--- src/rtl/uart_pkg.sv ---
// uart_pkg: shared types and line levels for the UART transmit scheduler.
//   tx_state_e     : transmit FSM states (PARITY is only reachable when the
//                    scheduler is built with UART_TX_PARITY_EN)
//   UART_IDLE_LVL  : level of an idle line and of the stop bit
//   UART_START_LVL : level of the start bit
package uart_pkg;

    typedef enum logic [2:0] {
        IDLE,
        START,
        DATA,
        PARITY,
        STOP
    } tx_state_e;

    localparam logic UART_IDLE_LVL  = 1'b1;
    localparam logic UART_START_LVL = 1'b0;

endpackage

--- src/rtl/uart_tx_sched_if.sv ---
// uart_tx_sched_if: request/grant bundle between NUM_REQ requesters and the
// shared UART transmitter.
//   req      : per-requester frame request, held until granted
//   req_data : packed bytes, slice i (DATA_W bits) belongs to req[i]
//   grant    : one-hot, combinational; req_data[i] is captured at that edge
// Modports: master = requester side, slave = scheduler side.
interface uart_tx_sched_if #(
    parameter int NUM_REQ = 4,
    parameter int DATA_W  = 8
);
    logic [NUM_REQ-1:0]        req;
    logic [NUM_REQ*DATA_W-1:0] req_data;
    logic [NUM_REQ-1:0]        grant;

    modport master (output req, output req_data, input grant);
    modport slave  (input req, input req_data, output grant);
endinterface

--- src/rtl/rr_arbiter.sv ---
// rr_arbiter: purely combinational round-robin pick.
//   req    : request vector
//   ptr    : highest-priority index for this pick
//   grant  : one-hot of the winner (all zero when nothing requests)
//   winner : index of the winner
//   valid  : at least one request present
// The search starts at ptr and wraps, so the first requester at or after
// ptr wins.
module rr_arbiter #(
    parameter int N   = 4,
    parameter int IDW = $clog2(N)
) (
    input  logic [N-1:0]   req,
    input  logic [IDW-1:0] ptr,
    output logic [N-1:0]   grant,
    output logic [IDW-1:0] winner,
    output logic           valid
);

    logic [IDW-1:0] idx;

    always_comb begin
        grant  = '0;
        winner = '0;
        valid  = 1'b0;
        idx    = '0;
        for (int i = 0; i < N; i++) begin
            idx = IDW'((int'(ptr) + i) % N);
            if (!valid && req[idx]) begin
                valid      = 1'b1;
                winner     = idx;
                grant[idx] = 1'b1;
            end
        end
    end

endmodule

--- src/rtl/uart_tx_sched.sv ---
// uart_tx_sched: shares one UART transmit line among NUM_REQ requesters,
// round-robin, one byte per grant. Bits advance only on tx_tick.
//   clk, rst : clock, asynchronous active-high reset
//   tx_tick  : one-clk strobe per bit period from the baud generator
//   bus      : request/grant bundle (slave modport)
//   txd      : registered serial output, idle high
//   busy     : a frame is in progress
//   cur_id   : requester whose frame is on the line
//   done     : one-clk pulse on the tick that ends a stop bit
// Optional build macro UART_TX_PARITY_EN inserts an even-parity bit between
// the last data bit and the stop bit.
module uart_tx_sched
    import uart_pkg::*;
#(
    parameter int NUM_REQ = 4,
    parameter int DATA_W  = 8,
    parameter int ID_W    = $clog2(NUM_REQ)
) (
    input  logic            clk,
    input  logic            rst,
    input  logic            tx_tick,
    uart_tx_sched_if.slave  bus,
    output logic            txd,
    output logic            busy,
    output logic [ID_W-1:0] cur_id,
    output logic            done
);

    localparam int CNT_W = (DATA_W > 1) ? $clog2(DATA_W) : 1;

    tx_state_e          state_q, state_d;
    logic [DATA_W-1:0]  shreg;
    logic [CNT_W-1:0]   bit_cnt;
    logic [ID_W-1:0]    ptr;
    logic [NUM_REQ-1:0] arb_grant;
    logic [ID_W-1:0]    arb_winner;
    logic               arb_valid;
    logic               arb_slot;
    logic               last_bit;
    logic [DATA_W-1:0]  win_data;
    logic [ID_W-1:0]    ptr_next;
`ifdef UART_TX_PARITY_EN
    logic               par_q;
`endif

    rr_arbiter #(.N(NUM_REQ), .IDW(ID_W)) u_arb (
        .req    (bus.req),
        .ptr    (ptr),
        .grant  (arb_grant),
        .winner (arb_winner),
        .valid  (arb_valid)
    );

    // A new frame may only start from IDLE or at the end of a stop bit,
    // which is what lets frames run back-to-back without an idle gap.
    assign arb_slot = (state_q == IDLE) || (state_q == STOP);
    assign last_bit = (bit_cnt == CNT_W'(DATA_W - 1));
    assign win_data = bus.req_data[arb_winner*DATA_W +: DATA_W];
    assign ptr_next = (arb_winner == ID_W'(NUM_REQ - 1)) ? '0 : arb_winner + 1'b1;

    always_ff @(posedge clk or posedge rst) begin
        if (rst) state_q <= IDLE;
        else     state_q <= state_d;
    end

    always_comb begin
        state_d = state_q;
        if (tx_tick) begin
            case (state_q)
                IDLE:  if (arb_valid) state_d = START;
                START: state_d = DATA;
                DATA: begin
                    if (last_bit) begin
`ifdef UART_TX_PARITY_EN
                        state_d = PARITY;
`else
                        state_d = STOP;
`endif
                    end
                end
`ifdef UART_TX_PARITY_EN
                PARITY: state_d = STOP;
`endif
                STOP:    state_d = arb_valid ? START : IDLE;
                default: state_d = IDLE;
            endcase
        end
    end

    // grant and done are combinational strobes of the tick cycle; both are
    // held low while reset is asserted.
    always_comb begin
        bus.grant = '0;
        done      = 1'b0;
        busy      = (state_q != IDLE);
        if (!rst && tx_tick && arb_slot)          bus.grant = arb_grant;
        if (!rst && tx_tick && state_q == STOP)   done      = 1'b1;
    end

    // The start bit goes out on the grant tick itself; the shift register
    // then feeds bit 0 on the START tick and shifts on each DATA tick.
    always_ff @(posedge clk or posedge rst) begin
        if (rst) begin
            txd     <= UART_IDLE_LVL;
            shreg   <= '0;
            bit_cnt <= '0;
            cur_id  <= '0;
            ptr     <= '0;
`ifdef UART_TX_PARITY_EN
            par_q   <= 1'b0;
`endif
        end else if (tx_tick) begin
            case (state_q)
                IDLE, STOP: begin
                    if (arb_valid) begin
                        shreg  <= win_data;
                        cur_id <= arb_winner;
                        ptr    <= ptr_next;
                        txd    <= UART_START_LVL;
`ifdef UART_TX_PARITY_EN
                        par_q  <= ^win_data;
`endif
                    end else begin
                        txd <= UART_IDLE_LVL;
                    end
                end
                START: begin
                    txd     <= shreg[0];
                    bit_cnt <= '0;
                end
                DATA: begin
                    if (!last_bit) begin
                        shreg   <= shreg >> 1;
                        txd     <= shreg[1];
                        bit_cnt <= bit_cnt + 1'b1;
                    end else begin
`ifdef UART_TX_PARITY_EN
                        txd <= par_q;
`else
                        txd <= UART_IDLE_LVL;
`endif
                    end
                end
                default: txd <= UART_IDLE_LVL;
            endcase
        end
    end

endmodule

--- src/flat_wrapper.sv ---
// flat-port wrapper written by rule: the top's interface ports become plain ports
module uart_tx_sched_flat import uart_pkg::*;
#(
    parameter int NUM_REQ = 4,
    parameter int DATA_W  = 8,
    parameter int ID_W    = $clog2(NUM_REQ)
)
  (clk, rst, tx_tick, txd, busy, cur_id, done, bus_req, bus_req_data, bus_grant);
  uart_tx_sched_if #(.NUM_REQ(NUM_REQ), .DATA_W(DATA_W)) bus_i ();
  input  logic clk;
  input  logic rst;
  input  logic tx_tick;
  output logic txd;
  output logic busy;
  output logic [ID_W-1:0] cur_id;
  output logic done;
  input wire logic [$bits(bus_i.req)-1:0] bus_req;
  input wire logic [$bits(bus_i.req_data)-1:0] bus_req_data;
  output wire logic [$bits(bus_i.grant)-1:0] bus_grant;
  assign bus_i.req = bus_req;
  assign bus_i.req_data = bus_req_data;
  assign bus_grant = bus_i.grant;
  uart_tx_sched #(.NUM_REQ(NUM_REQ), .DATA_W(DATA_W), .ID_W(ID_W)) u_core (.clk(clk), .rst(rst), .tx_tick(tx_tick), .bus(bus_i), .txd(txd), .busy(busy), .cur_id(cur_id), .done(done));
endmodule
--- config.mk ---
export PLATFORM = ihp-sg13g2
export DESIGN_NAME = uart_tx_sched_flat
export DESIGN_NICKNAME = d
export VERILOG_FILES = /design/src/rtl/uart_pkg.sv /design/src/rtl/uart_tx_sched_if.sv /design/src/rtl/rr_arbiter.sv /design/src/rtl/uart_tx_sched.sv /design/src/flat_wrapper.sv
export SDC_FILE = /design/constraint.sdc
export NUM_CORES = 1
export LEC_CHECK = 0
export ABC_CLOCK_PERIOD_IN_PS = 1200
export BUFFER_PORTS_ARGS = -buffer_cell sg13g2_buf_2
export CORE_MARGIN = 22
export CORE_UTILIZATION = 47
export DETAILED_ROUTE_END_ITERATION = 10
export GPL_TIMING_DRIVEN = 0
export PLACE_DENSITY = 0.77
export REMOVE_ABC_BUFFERS = 1
export SLEW_MARGIN = 30
export SYNTH_ARGS = -nofsm -noshare
export SYNTH_HDL_FRONTEND = slang
export SYNTH_SLANG_ARGS = --single-unit
--- constraint.sdc ---
create_clock -name clk -period 1.2 [get_ports clk]
set_clock_uncertainty 0.1 [all_clocks]
set_input_delay 0.18 -clock clk [delete_from_list [all_inputs] [get_ports clk]]
set_output_delay 0.18 -clock clk [all_outputs]
set_load 0.005 [all_outputs]
==> flow_metrics.tcl, run 1 <==
set metrics [dict create \
    mostFrequentLayoutCells "buf_2, buf_1, inv_1" \
    pre_cts_slack_ps -862 \
    antenna_cells 0 \
    drt_iter0_drc 173 \
    max-cap-violations 0 \
    p_int_mw 2.30 \
    synth_area_leader_cell "dfrbpq_1" \
    dr.pass1.iters 4 \
    multi_input_area_um2 1300 \
    worst_r2r_path_depth 8 \
    fp-row-count 18 \
    ir_worst_vdd_v 0.00954 \
    p_sw_frac 0.311 \
    powerDensity_nw_per_um2 1050 \
    synthesis.area_um2 2370 \
    rsz0062_at_grt "yes" \
    slew_viol_final 0 \
    tap_cells 0 \
    end_kind "primary output" \
    finalWeightedCongestion 0.570 \
    cp.required_ps 920 \
    die_y_um 115 \
    p_sw_mw 1.04 \
    drv_fanout 0 \
    synth_cell_types 27 \
    dr_total_vias 1474 \
    place.port_buffers 47 \
    hold-worst-slack_ps 97.2 \
    setup_slack_ps -246 \
    path_clk_slew_ps 40 \
    cts_buffers 5 \
    seqCellArea_um2 942 \
    hold_depth 2 \
    ff2ff_setup_slack_ps -220 \
    dpl.hpwl_mm 4.55 \
    area_growth_pct 34.8 \
    viasPerCell 6.41 \
    cts_hold_buf 0 \
    core_area_um2 4800 \
    hold_start "tx_tick" \
    seq_power_share 0.430 \
    nFillCells 229 \
    arrival_ps 1170 \
    grt_pass1_vias 1437 \
    nNetsFinal 270 \
    yosys-top-cells-area "dfrbpq_1, mux4_1, a21oi_1, nand2_1, a22oi_1" \
    fp.dieW_um 115 \
    period_minus_slack_ps 1450 \
    timing.fmax_ghz 0.692 \
    clkLatencyLatePin_ps 190 \
    drcViolationCount 0 \
    htree_levels 2 \
    hold_class "in -> reg" \
    grt_overflow_total 0 \
    synth_top_cell_area_share 0.393 \
    cts_buffer_depth 2 \
    track_usage 0.0672 \
    cts_sinks 19 \
    drive_above_1_share 0.374 \
    period_share 1.20 \
    syn-instance-count 150 \
    hold-path-endpoint "u_core.state_q[2]" \
    yosysSeqAreaShare 0.393 \
    grt_pass1_wl_mm 9.55 \
    yosys_warnings 1 \
    final_common_cell "buf_2" \
    setup_tns_ps -2310 \
    wl_mm 6.02 \
    power_frac_comb 0.480 \
    criticalPathCategory "reg -> out" \
    drtAntennaViolNets 0 \
    grt_max_degree 9 \
    ys_ff_latch 19 \
    start_kind "flop" \
    worst_slew_margin_rel 0.903 \
    cp_max_fo 4 \
    start_util 0.493 \
    die_area_um2 13200 \
    cts_tree "built" \
    reg2reg_to "u_core.shreg[0]" \
    root_buffer "buf_4" \
    wl_per_cell_um 26.2 \
    timing.rr.start "u_core.ptr[1]" \
    max_slew.worst_pin.slew_ps 243 \
    antenna_found_initial 0 \
    ioPinCount 48 \
    pwr-share-clk 0.091 \
    status "finished with violations" \
    violations "negative setup slack" \
    final-hold-violation-count 0 \
    synth.avg_cell_area_um2 15.8 \
    p_leak_nw 125 \
    setup_viol 16 \
]
cell families after synthesis:
group | share of synthesized area
AND/OR/NAND/NOR | 0.191
flip-flops | 0.393
multiplexers | 0.161
buffers and inverters | 0.0751
AO/OA/AOI/OAI | 0.180
worst max-delay path: stages, from the launching register on:
cell,delay (ps)
dfrbpq_2,200
buf_8,80
nand2_2,30
o21ai_1,60
a221oi_1,230
buf_4,170
and3_1,130
buf_2,80
how the worst max path moves through the flow:
stage | slack, ps | to | start
floorplan | -870 | u_core.shreg[0] | u_core.ptr[1]
global placement | -1160 | u_core.shreg[0] | bus_req[2]
detailed placement | -860 | u_core.shreg[0] | u_core.ptr[1]
CTS | -190 | bus_grant[3] | u_core.ptr[1]
global route | -290 | bus_grant[3] | u_core.ptr[1]
finish | -250 | bus_grant[3] | u_core.ptr[1]
power by group through the flow:
| stage | combinational (mW) | sequential [mW] | clock (mW) |
|---|---|---|---|
| 5_1_grt | 1.76 | 1.46 | 0.336 |
| 3_3_place_gp | 1.15 | 1.44 | 0 |
| 2_1_floorplan | 0.922 | 1.40 | 0 |
| 3_5_place_dp | 1.25 | 1.43 | 0 |
| 6_report | 1.60 | 1.43 | 0.303 |
| 4_1_cts | 1.50 | 1.43 | 0.307 |
layout make-up:
cell class                 instances  share of cell area
inverter                          18              0.0318
multi-input combinational        108               0.408
timing repair buffer              79               0.240
clock buffer                       5              0.0227
clock inverter                     1             0.00171
sequential                        19               0.295
metal layers:
metal   share of wire  routed length (um)  vias to the layer above  GRT usage
Metal3           0.39                2360                       91     0.0975
Metal1              -                   -                      723          -
Metal5         0.0020                  12                        -          0
Metal2           0.53                3200                      657      0.180
Metal4          0.073                 438                        3    0.00226
state kept, by name, summed over array words and instances, names as in the netlist:
signal          count
u_core.cur_id       2
u_core.ptr          2
u_core.bit_cnt      3
u_core.txd          1
u_core.shreg        8
u_core.state_q      3
through the flow:
step | total power, mW | instances | instance area [um^2] | utilization
floorplan | 2.32 | 145 | 2290 | -
global placement | 2.59 | 192 | 2720 | 0.566
detailed placement | 2.68 | 201 | 2780 | 0.579
CTS | 3.24 | 223 | 3120 | 0.649
global route | 3.56 | 230 | 3190 | 0.665
finish | 3.34 | 230 | 3190 | 0.665
synth_stat cells:
library cell	n
nor3_1	4
a22oi_1	10
mux2_2	2
buf_1	1
buf_8	2
o21ai_1	11
nor2_2	2
nor2b_1	3
nand2_1	16
nand3_1	5
a21o_1	2
dfrbpq_1	19
nand2_2	1
and2_1	2
buf_4	1
mux4_1	8
a221oi_1	2
inv_2	1
nand2b_1	5
and3_1	2
nor2_1	10
buf_2	1
a21oi_1	18
nand4_1	1
inv_1	17
nor4_1	2
mux2_1	2
timing repair:
action                     in CTS  in global routing
setup buffers                  17                  9
pin swaps                       9                  4
setup endpoints to repair      18                 18
cloned                          0                  0
resized for setup              27                 11
(Power assumes the default switching activity.)
==> run 2, diff against run 1 <==
==> constraint.sdc (replaced) <==
create_clock -name clk -period 1.2 [get_ports clk]
set_clock_uncertainty 0.1 [all_clocks]
set_input_delay 0.06 -clock clk [delete_from_list [all_inputs] [get_ports clk]]
set_output_delay 0.06 -clock clk [all_outputs]
set_load 0.005 [all_outputs]
==> run 2 against run 1 <==
The flow still finishes with violations (negative setup slack). Utilization is 0.49 points lower. Worst hold slack worse by 72 ps. Register-to-register slack hardly changed. Cell count is 1.3% lower. Clock power hardly changed. Global-route usage hardly changed. Design area is 0.74% lower. Non-clock buffer count is 3 lower. Total power is 0.73% lower.
==> flow_metrics.tcl, run 2 (synthesis gave the netlist of run 1 again) <==
set metrics [dict create \
    place.port_buffers 47 \
    antenna_found_initial 0 \
    timing.rr.start "u_core.ptr[1]" \
    timing.fmax_ghz 0.708 \
    drv_fanout 0 \
    final_common_cell "buf_2" \
    path_clk_slew_ps 40 \
    core_area_um2 4800 \
    metal3_length_mm 2.37 \
    power_mw 3.31 \
    rsz0062_at_grt "yes" \
    drtAntennaViolNets 0 \
    antenna_cells 0 \
    grt_pass1_vias 1424 \
    period_share 1.18 \
    grt_max_degree 9 \
    start_util 0.493 \
    start_kind "flop" \
    cp-startpoint "u_core.ptr[1]" \
    nNetsFinal 267 \
    cts_buffers 5 \
    max-cap-violations 0 \
    ir_worst_vdd_v 0.0110 \
    die_y_um 115 \
    nFillCells 242 \
    tap_cells 0 \
    reg2reg_to "u_core.shreg[0]" \
    largest_registers "u_core.shreg: 8 flops, u_core.bit_cnt: 3 flops, u_core.state_q: 3 flops" \
    p_leak_nw 124 \
    cp.depth 8 \
    dr.pass1.iters 4 \
    grt_overflow_total 0 \
    critical_path.endpoint "u_core.shreg[0]" \
    arrival_ps 1380 \
    hold_start "tx_tick" \
    max_slew.worst_pin.slew_ps 247 \
    period_minus_slack_ps 1410 \
    ff2ff_setup_slack_ps -210 \
    criticalPathCategory "reg -> reg" \
    die_area_um2 13200 \
    drt_iter0_drc 117 \
    largest_register_ffs 8 \
    ioPinCount 48 \
    wl_per_cell_um 26.7 \
    top_register "u_core.shreg" \
    area_growth_pct 33.8 \
    viasPerCell 6.37 \
    worst_slew_margin_rel 0.902 \
    crit_top_cell "a221oi_1" \
    setup_slack_ps -212 \
    hold_class "in -> reg" \
    metal4_length_um 287 \
    drive_above_1_share 0.361 \
    cts_tree "built" \
    multi_input_area_um2 1290 \
    mostFrequentLayoutCells "buf_2, inv_1, buf_1" \
    worstPathCellList "buf_8 > nand2_2 > o21ai_1 > a221oi_1 > buf_4 > mux4_1 > a221oi_1 > a21oi_1" \
    cp_num_buf_inv 2 \
    cts_sinks 19 \
    crit_family "compound AO/OA/AOI/OAI gates" \
    finalWeightedCongestion 0.570 \
    slowest_delay_ps 230 \
    cp_slowest_cell "mux4_1" \
    clkLatencyLatePin_ps 190 \
    seqCellArea_um2 942 \
    cp_max_fo 5 \
    worst_r2r_path_depth 8 \
    dr_total_vias 1446 \
    setup_viol 14 \
    end_kind "flop" \
    fin_util 0.660 \
    cp.required_ps 1170 \
    status "finished with violations" \
    drcViolationCount 0 \
    grt_pass1_wl_mm 9.45 \
    violations "negative setup slack" \
    wl_metal2_mm 3.41 \
    fp-row-count 18 \
    wl_mm 6.07 \
    slew_viol_final 0 \
    cts_buffer_depth 2 \
    final-hold-violation-count 0 \
    dpl.hpwl_mm 4.55 \
    root_buffer "buf_4" \
    powerDensity_nw_per_um2 1050 \
    fp.dieW_um 115 \
    track_usage 0.0677 \
    htree_levels 2 \
]
[run 2: area by class of cell]
class | count | area share
Multi-Input combinational cell | 108 | 0.408
Clock buffer | 5 | 0.0229
Inverter | 18 | 0.0315
Timing Repair Buffer | 76 | 0.238
Clock inverter | 1 | 0.00172
Sequential cell | 19 | 0.297
[run 2: metrics by stage]
stage	setup WS [ps]	setup TNS [ps]	area [um^2]	hold slack [ps]	instances
after floorplan	-869	-8420	2290	33.8	145
after global placement	-1150	-12130	2720	156	192
after detailed placement	-862	-7840	2780	173	201
after CTS	-176	-1710	3100	17.4	220
after global routing	-274	-2680	3170	17.7	227
final	-212	-1750	3170	24.9	227
[run 2: how the worst min path moves through the flow]
stage | endpoint | depth (start not counted)
2_1_floorplan | u_core.state_q[2] | 1
3_3_place_gp | u_core.state_q[2] | 2
3_5_place_dp | u_core.state_q[2] | 2
4_1_cts | u_core.txd | 2
5_1_grt | u_core.txd | 2
6_report | u_core.txd | 2
[run 2: what timing repair did]
action / CTS / global route
endpoints found under the hold margin: 1 / 0
setup endpoints to repair: 16 / 18
hold buffers: 1 / 0
setup buffers: 12 / 8
pin swaps: 9 / 7
resized for setup: 22 / 8
[run 2: where the power goes]
group | internal [mW] | switching (mW)
Clock | 0.156 | 0.145
Combinational | 0.840 | 0.739
Sequential | 1.28 | 0.151
Total | 2.28 | 1.03
[run 2: per-layer routing]
metal / up-vias / share of wire / global-route usage
Metal5: - / 0 / 0
Metal2: 671 / 0.56 / 0.184
Metal3: 61 / 0.39 / 0.0958
Metal1: 714 / - / -
Metal4: 0 / 0.047 / 0.00339
==> run 3, diff against run 2 <==
--- a/config.mk
+++ b/config.mk
@@ -16,4 +16,5 @@
 export SLEW_MARGIN = 30
 export SYNTH_ARGS = -nofsm -noshare
 export SYNTH_HDL_FRONTEND = slang
+export SYNTH_HIERARCHICAL = 1
 export SYNTH_SLANG_ARGS = --single-unit
==> run 3 against run 2 <==
The run still ends with negative setup slack unresolved. Non-clock buffer count decreased by 8. Utilization decreased by 2.1 points. Sequential cell count unchanged. Critical path type unchanged. Largest power group unchanged. Highest routed layer unchanged.
==> flow_metrics.tcl, run 3 <==
set metrics [dict create \
    yosys_warnings 5 \
    criticalPathCategory "reg -> reg" \
    grt_overflow_total 0 \
    synth_cell_types 29 \
    core_area_um2 4900 \
    nNetsFinal 247 \
    p_int_mw 2.38 \
    synth_top_cell_area_share 0.378 \
    cp.required_ps 1180 \
    status "finished with violations" \
    fp.dieW_um 116 \
    grt_pass1_vias 1304 \
    timing.fmax_ghz 0.660 \
    place.port_buffers 47 \
    period_minus_slack_ps 1510 \
    track_usage 0.0595 \
    ioPinCount 48 \
    seq_power_share 0.427 \
    cts_buffers 5 \
    cp_max_fo 8 \
    cts_tree "built" \
    die_y_um 116 \
    yosys-top-cells-area "dfrbpq_1, mux2_1, mux4_1, o21ai_1, a21oi_1" \
    cts_sinks 19 \
    top_register "u_core/shreg" \
    wl_mm 5.73 \
    final_common_cell "buf_2" \
    arrival_ps 1490 \
    viasPerCell 6.30 \
    syn-instance-count 140 \
    p_sw_frac 0.282 \
    hold-worst-slack_ps 39.8 \
    max-cap-violations 0 \
    ys_top_cells_by_count "dfrbpq_1, mux2_1, o21ai_1, inv_1, a21oi_1" \
    final-hold-violation-count 0 \
    worst_slew_margin_rel 0.906 \
    cp-startpoint "u_core/ptr[1]" \
    grt_max_degree 9 \
    tap_cells 0 \
    end_kind "flop" \
    yosys.cell_count.top_type "dfrbpq_1" \
    ys_ff_latch 19 \
    max_slew.worst_pin.slew_ps 236 \
    p_sw_mw 0.933 \
    metal2_usage 0.167 \
    ff2ff_setup_slack_ps -310 \
    worst_r2r_path_depth 8 \
    path_clk_slew_ps 40 \
    use_metal3 0.0820 \
    grt_pass1_wl_mm 8.99 \
    power_frac_comb 0.481 \
    drcViolationCount 0 \
    timing.rr.start "u_core/ptr[1]" \
    synth.avg_cell_area_um2 17.6 \
    dr.pass1.iters 4 \
    antenna_cells 0 \
    start_kind "flop" \
    drt_iter0_drc 87 \
    wl_per_cell_um 27.7 \
    htree_levels 2 \
    area_growth_pct 27.1 \
    antenna_found_initial 0 \
    violations "negative setup slack" \
    synthesis.area_um2 2460 \
    setup_viol 12 \
    drive_above_1_share 0.343 \
    dr_total_vias 1305 \
    cts_buffer_depth 2 \
    ir_worst_vdd_v 0.00860 \
    drv_fanout 0 \
    hold_class "in -> reg" \
    root_buffer "buf_4" \
    dpl.hpwl_mm 4.47 \
    yosysSeqAreaShare 0.378 \
    die_area_um2 13600 \
    largest_register_ffs 8 \
    finalWeightedCongestion 0.570 \
    gr-max-usage-layer "Metal2" \
    powerDensity_nw_per_um2 1060 \
    pwr-share-clk 0.092 \
    power_mw 3.31 \
    synth_ff_type "dfrbpq_1" \
    use_metal4 0 \
    largest_registers "u_core/shreg: 8 flops, u_core/bit_cnt: 3 flops, u_core/state_q: 3 flops" \
    fin_util 0.639 \
    critical_path.endpoint "u_core/shreg[0]" \
    setup_slack_ps -315 \
    reg2reg_to "u_core/shreg[0]" \
    clkLatencyLatePin_ps 190 \
    start_util 0.503 \
    fp-row-count 18 \
    slew_viol_final 0 \
    rsz0062_at_grt "yes" \
    synth_area_leader_cell "dfrbpq_1" \
    period_share 1.26 \
    drtAntennaViolNets 0 \
    p_leak_nw 134 \
    mostFrequentLayoutCells "buf_2, mux2_1, dfrbpq_1" \
]
## run 3: cells by family (layout without fill, tap and decap cells)
logic type / after synthesis / in the layout / share of synthesized area
AOI/OAI and AO/OA: 34 / 34 / 0.142
DFF: 19 / 19 / 0.378
xor gates and xnor gates: 1 / 1 / 0.00589
buffers and inverters: 20 / 87 / 0.0736
muxes: 25 / 25 / 0.249
and+or+nand+nor: 41 / 41 / 0.152
## run 3: worst max-delay path, cell delays in order, from the launching register on
cell      delay [ps]
dfrbpq_2         200
buf_8             80
a21o_1           110
a221oi_1         210
buf_4            210
mux4_1           250
o21ai_1           50
o21ai_1           60
mux2_1           120
## run 3: repair_timing
item / in CTS / in global routing
cloned: 0 / 0
gates resized for setup: 9 / 10
pin swaps: 2 / 3
endpoints found under the hold margin: 1 / 0
endpoints found under the setup margin: 17 / 20
setup buffers: 8 / 2
hold buffers: 1 / 0
## run 3: worst min-delay path by stage
stage,endpoint,slack [ps],cells after the start,startpoint
4_1_cts,u_core/txd,30,3,tx_tick
5_1_grt,u_core/state_q[2],40,2,tx_tick
3_3_place_gp,u_core/cur_id[0],170,2,u_core/cur_id[0]
2_1_floorplan,u_core/state_q[0],40,1,tx_tick
6_report,u_core/state_q[2],40,2,tx_tick
3_5_place_dp,u_core/state_q[0],180,2,tx_tick
## run 3: layout make-up
| class | count | area [um^2] |
|---|---|---|
| inverters | 13 | 74.4 |
| fillers | 246 | 1770 |
| multi-input cells | 101 | 1370 |
| clock inverters | 1 | 5.44 |
| clock buffers | 5 | 72.6 |
| flip-flops and latches | 19 | 934 |
| repair buffers | 68 | 671 |
## run 3: power groups by stage
stage               registers, mW  clock network, mW  logic (mW)
floorplan                    1.43                  0        1.04
global placement             1.47                  0        1.25
detailed placement           1.41                  0        1.40
CTS                          1.41              0.308        1.50
global route                 1.43              0.338        1.72
finish                       1.41              0.306        1.59
## run 3: layer usage
metal / wire length (um) / vias to the layer above / part of all wire
Metal5: 0 / - / 0
Metal4: 223 / 0 / 0.039
Metal3: 2370 / 49 / 0.41
Metal2: 3140 / 596 / 0.55
Metal1: - / 660 / -
## run 3: stage by stage
stage          TNS [ps]  instances  setup WS, ps  area [um^2]
6_report          -2780        207          -315         3130
2_1_floorplan     -8860        133          -903         2360
5_1_grt           -3700        207          -400         3130
3_5_place_dp      -7740        190          -864         2860
3_3_place_gp     -11920        180         -1180         2780
4_1_cts           -2960        205          -307         3050
